File: src/rtl/timer_ctrl.sv
// Run/pause/clear sequencer for the MM:SS countdown timer: button FSM,
// 1 Hz decrement strobe, timer re-initialise line and blinking done alarm.
module timer_ctrl #(
  parameter int TICK_DIV    = 100000000,
  parameter int CNT_W       = 27,
  parameter int ALARM_TICKS = 10
) (
  input  logic       clk,
  input  logic       rst,
  input  logic       start_pb,
  input  logic       clr_pb,
  input  logic       stop,
  output logic       tmr_en,
  output logic       tmr_clr,
  output logic [1:0] state,
  output logic       alarm
);

  localparam logic [1:0] S_IDLE  = 2'd0;
  localparam logic [1:0] S_RUN   = 2'd1;
  localparam logic [1:0] S_PAUSE = 2'd2;
  localparam logic [1:0] S_DONE  = 2'd3;

  localparam int AW = (ALARM_TICKS < 1) ? 1 : $clog2(ALARM_TICKS + 1);
  localparam logic [CNT_W-1:0] PRE_MAX = CNT_W'(TICK_DIV - 1);
  localparam logic [AW-1:0]    ALM_MAX = AW'(ALARM_TICKS);

  logic [1:0]       r_state;
  logic [CNT_W-1:0] r_pre;
  logic             r_clr;
  logic             r_alarm;
  logic [AW-1:0]    r_acnt;

  logic [1:0]       w_nxt;
  logic             w_tick;
  logic             w_enter_done;

  // clr_pb overrides everything; stop in RUN overrides start_pb
  always_comb begin
    w_nxt = r_state;
    if (clr_pb) begin
      w_nxt = S_IDLE;
    end else begin
      case (r_state)
        S_IDLE:  if (start_pb) w_nxt = S_RUN;
        S_RUN:   if (stop) w_nxt = S_DONE;
                 else if (start_pb) w_nxt = S_PAUSE;
        S_PAUSE: if (start_pb) w_nxt = S_RUN;
        S_DONE:  if (start_pb) w_nxt = S_IDLE;
        default: w_nxt = S_IDLE;
      endcase
    end
  end

  assign w_tick       = (r_pre == PRE_MAX);
  assign w_enter_done = (w_nxt == S_DONE) && (r_state != S_DONE);

  always_ff @(posedge clk) begin
    if (rst) begin
      r_state <= S_IDLE;
      r_pre   <= '0;
      r_clr   <= 1'b1;
      r_alarm <= 1'b0;
      r_acnt  <= '0;
    end else begin
      r_state <= w_nxt;
      // acknowledging DONE re-arms the timer just like an abort
      r_clr   <= clr_pb || ((r_state == S_DONE) && start_pb);

      // PAUSE holds the phase so a resumed second is not shortened
      if ((w_nxt == S_IDLE) || w_enter_done)
        r_pre <= '0;
      else if ((r_state == S_RUN) || (r_state == S_DONE))
        r_pre <= w_tick ? '0 : r_pre + 1'b1;

      if (w_nxt != S_DONE) begin
        r_alarm <= 1'b0;
        r_acnt  <= '0;
      end else if (w_enter_done) begin
        r_alarm <= 1'b1;
        r_acnt  <= '0;
      end else if (w_tick && (r_acnt < ALM_MAX)) begin
        r_acnt  <= r_acnt + 1'b1;
        r_alarm <= (r_acnt == ALM_MAX - 1'b1) ? 1'b0 : ~r_alarm;
      end else if (r_acnt >= ALM_MAX) begin
        r_alarm <= 1'b0;
      end
    end
  end

  assign tmr_en  = (r_state == S_RUN) && w_tick && !stop;
  assign tmr_clr = r_clr;
  assign state   = r_state;
  assign alarm   = r_alarm;

endmodule
File: config.mk
export PLATFORM = ihp-sg13g2
export DESIGN_NAME = timer_ctrl
export DESIGN_NICKNAME = d
export VERILOG_FILES = /design/src/rtl/timer_ctrl.sv
export SDC_FILE = /design/constraint.sdc
export NUM_CORES = 1
export LEC_CHECK = 0
export BUFFER_PORTS_ARGS = -buffer_cell sg13g2_buf_2
export CAP_MARGIN = 30
export CORE_MARGIN = 25
export CORE_UTILIZATION = 55
export DETAILED_ROUTE_END_ITERATION = 8
export HOLD_SLACK_MARGIN = 0.06
export PLACE_DENSITY = 0.75
export SLEW_MARGIN = 20
export SYNTH_ARGS = -nofsm -noshare
export SYNTH_HDL_FRONTEND = slang
export SYNTH_SLANG_ARGS = --single-unit
File: constraint.sdc
create_clock -name clk -period 1.5 [get_ports clk]
set_input_delay 0.15 -clock clk [delete_from_list [all_inputs] [get_ports clk]]
set_output_delay 0.15 -clock clk [all_outputs]
set_load 0.02 [all_outputs]
# Yosys cells after proc, flatten, opt, wreduce, memory -nomap -nowiden
# Index checks and enable logic that the tools add are counted.
# word_totals
output_inout_bits	5
regBits	35
input_bits	5
# classes
order_cmp	2
n_addsub	2
reduce_logical	16
bitwise_logic	1
n_eq_ne	8
muxes	11
# op_table
op	n
27-bit by 1-bit adder with 27-bit output (second input constant)	1
27-bit == test (second input constant)	1
27-bit 2-to-1 mux	1
2-bit 2-to-1 mux	5
2-bit == test (second input constant)	3
2-bit one-hot mux with 3 select lines	1
2-bit OR reduction	3
1-bit logical AND	5
4-bit by 1-bit adder with 4-bit output (second input constant)	1
4-bit == test (second input constant)	1
4-bit >= comparator (second input constant)	1
2-bit zero test	2
4-bit < comparator (second input constant)	1
1-bit 2-to-1 mux	4
2-bit != test (second input constant)	2
1-bit logical OR	3
3-bit nonzero test	1
3-bit OR reduction	1
2-bit by 1-bit == test with 1-bit output (second input constant)	1
1-bit zero test	1
1-bit NOT	1

# Logic depth before layout (Yosys ltp)
# depth
ltp_word	8
depth_mapped	8
ltp_nobuf	5

# Worst setup path after synthesis
# Ideal clock, no wire load.
# synth_path
path_type	register to output
start	register r_pre[20]
end	output port tmr_en
arrival_time_ps	1101
path_buffers	0
setup_slack_ps	249
path_stages_with_launch	5
t_required_ps	1350
path_cell_list	dfrbpq_1 nand4_1 nor4_2 nand3_1 nor4_1
# synth_between
elab_chain_cells	3
# synth_rtl
element	line	text
start: declaration	29	logic [CNT_W-1:0] r_pre;
start signal: assignment	74	r_pre <= w_tick ? '0 : r_pre + 1'b1;
27-bit == test	55	assign w_tick = (r_pre == PRE_MAX);
1-bit logical AND (2 in a row)	91	assign tmr_en = (r_state == S_RUN) && w_tick && !stop;
end: declaration	13	output logic tmr_en,
# Every way passes these cells.

# Final worst setup path
# layout_path
start	register r_pre[1]
end	output port tmr_en
# Same word-level chain as after synthesis.

==> metrics <==
switching pwr=between 200 and 300 uW; CP max stage delay=approximately 0.22 ns; Tapcells=0; core area=between 6000 and 7000 um2; Num CTS Buffers=9; max frequency=just under 700 MHz; Post-Place Cells=268; crit path DAT=1.32 ns; TritonCTS clock tree=built; Slew Limit Fails=0; worst-path fanout max=4; register area=1720 um2; Worst path slowest cell=dfrbpq_1; register bit total from synthesis=35; highest-count cells in the layout ignoring fill and taps=tiehi, nor2_1, dfrbpq_1; Ys Warns=1; antenna violations before repair=0; First DRT Iteration DRCs=66; worst-skew pair later-pin latency=0.22 ns; synth unique cells=29; Comb power frac=2.5%; crit path cell chain=nand4_1 > buf_4 > nor4_2 > nand3_1 > nor4_1 > buf_2; min cycle time layout=1.47 ns; Internal Pwr Total=1.50 mW; status=finished, final reports clean; Residual DRC=0; Post-Place Worst Slack=0.113 ns; Total Nets Final=294; type of origin of the critical path=flip-flop; commonest non-fill, non-tap cell in the layout=tiehi; slew at the pin closest to its max-slew limit=0.300 ns; antenna cells=0; sequential share of the synthesized area=about half; Crit path required time=1.35 ns; die area=17000 um2; DR WL/cell=19.1 um; largest net degree at the start of global routing=9; number of global-route vias before repair=1630; final core occ=68.9%; Routed WL=5580 um; Mapped Area=3570 um2; synthesized instance count=220; final-report setup violation count=0; Setup CP Type=reg -> out; Seq pwr share=71.7%; Port Buf Inserts=9; clk buf depth=2; vias per cell=5.65; GPL Wtd Cong=roughly 0.44; final worst-path setup slack=0.0302 ns; Final Cycle Share=98.0%; total track usage=4.63%; P&R area growth vs syn=16.4%; Max-slew headroom=88.1%; Worst Hold Class=in -> reg; first-pass GRT wire length=approximately 9200 um; PD cells=425 nW/um2; Peak VDD IR=4890 uV; sw frac=~15%; max-fanout violation count=0; row count=20; Initial Util=59.2%; CTS root buf=buf_4; # fillers=313; area of the multi-input gates=~1700 um2; Synth Flop Type=dfrbpq_1; die width=131 um; clk slew on worst S/H paths=0.04 ns; I/O pin count=10; final hold violations=0; first-pass iteration count of the detailed router=4; Vias=around 1700; Max Cap Viol=0; Clk network pwr share=between 20% and 30%; share of cells above drive strength 1=8.90%; post-DP HPWL=4210 um; mean area per synthesized cell=around 16 um2; Finished Layout Cells=292; gr ovfl total=0; CTS H-Tree Depth=3; clk sinks=35; leakage power=127 nW; die height=131 um; Setup Skew=between 0.006 and 0.007 ns; Worst setup EP type=primary output; remaining antenna violation count=0
==> Yosys cell counts (all sizes together), types with 4 or more instances <==
master	instances	area (um2)
nand2	14	102
xnor2	10	145
dfrbpq	35	1710
o21ai	6	54.4
xor2	12	174
a21oi	9	81.6
nand3	14	127
a221oi	4	58.1
nor3	9	81.6
nand2b	6	54.4
buf	8	83.5
nor4	7	109
and4	6	87.1
inv	11	59.9
nor2	33	240
nand4	18	196
==> power by group through the flow <==
| stage | Clock [mW] | Sequential, mW | Combinational (mW) |
|---|---|---|---|
| global route | 0.500 | 1.26 | 0.0502 |
| floorplan | 0 | 1.28 | 0.0268 |
| global placement | 0 | 1.28 | 0.0423 |
| detailed placement | 0 | 1.28 | 0.0425 |
| CTS | 0.465 | 1.26 | 0.0426 |
| finish | 0.456 | 1.26 | 0.0437 |
==> cell families after synthesis <==
kind of cell    synth area share [%]
compound gates                  5.80
xor+xnor                        8.95
buf+inv                         4.02
flops                           48.0
mux                            0.508
other cells                    0.203
simple gates                    32.5
==> stage by stage <==
step	hold slack [ns]	setup TNS [ns]	cell area [um2]	power (mW)
after CTS	0.118	0	4100	1.77
final	0.123	0	4150	1.76
after global routing	0.113	-0.0345	4150	1.81
after detailed placement	0.327	0	3910	1.32
after floorplan	0.261	0	3820	1.31
after global placement	0.311	0	3910	1.32
==> critical path, delay by kind of cell (launching register included) <==
| family | cells | cell delay (ns) |
|---|---|---|
| flops | 1 | 0.22 |
| simple gates | 4 | 0.62 |
| buf+inv | 2 | 0.27 |
==> worst paths after layout <==
kind                            depth (start not counted)  slack, ns       from        end
worst max-delay path                                    6       0.03   r_pre[1]     tmr_en
worst min register to register                          2       0.33  r_pre[26]  r_pre[26]
worst min-delay path                                    3       0.12        rst   state[1]
worst max register to register                          7       0.11   r_pre[1]      alarm
==> final cells by class <==
cell class	count	share of cell area (%)
repair buffers	32	6.20
multi-input cells	165	41.1
clock inverters	5	0.655
clock buffers	9	3.15
tie cells	35	6.12
inverters	11	1.44
flip-flops and latches	35	41.4
==> flip-flops by register name, summed over array words and instances (netlist names) <==
name,count
r_acnt,4
tmr_clr,1
state,2
alarm,1
r_pre,27
==> per-layer routing <==
layer / track usage, % / wire length, um
Metal2: 12.1 / 3260
Metal3: 6.98 / 2270
Metal4: 0 / 58
Metal5: 0 / 0
==> timing repair <==
item                       4_1_cts  5_1_grt
hold buffers                     0        0
resized for setup                0        3
setup endpoints to repair        1        1
pin swaps                        3        6
setup buffers                    3        7
No activity file was read; power rests on OpenSTA's default activity.
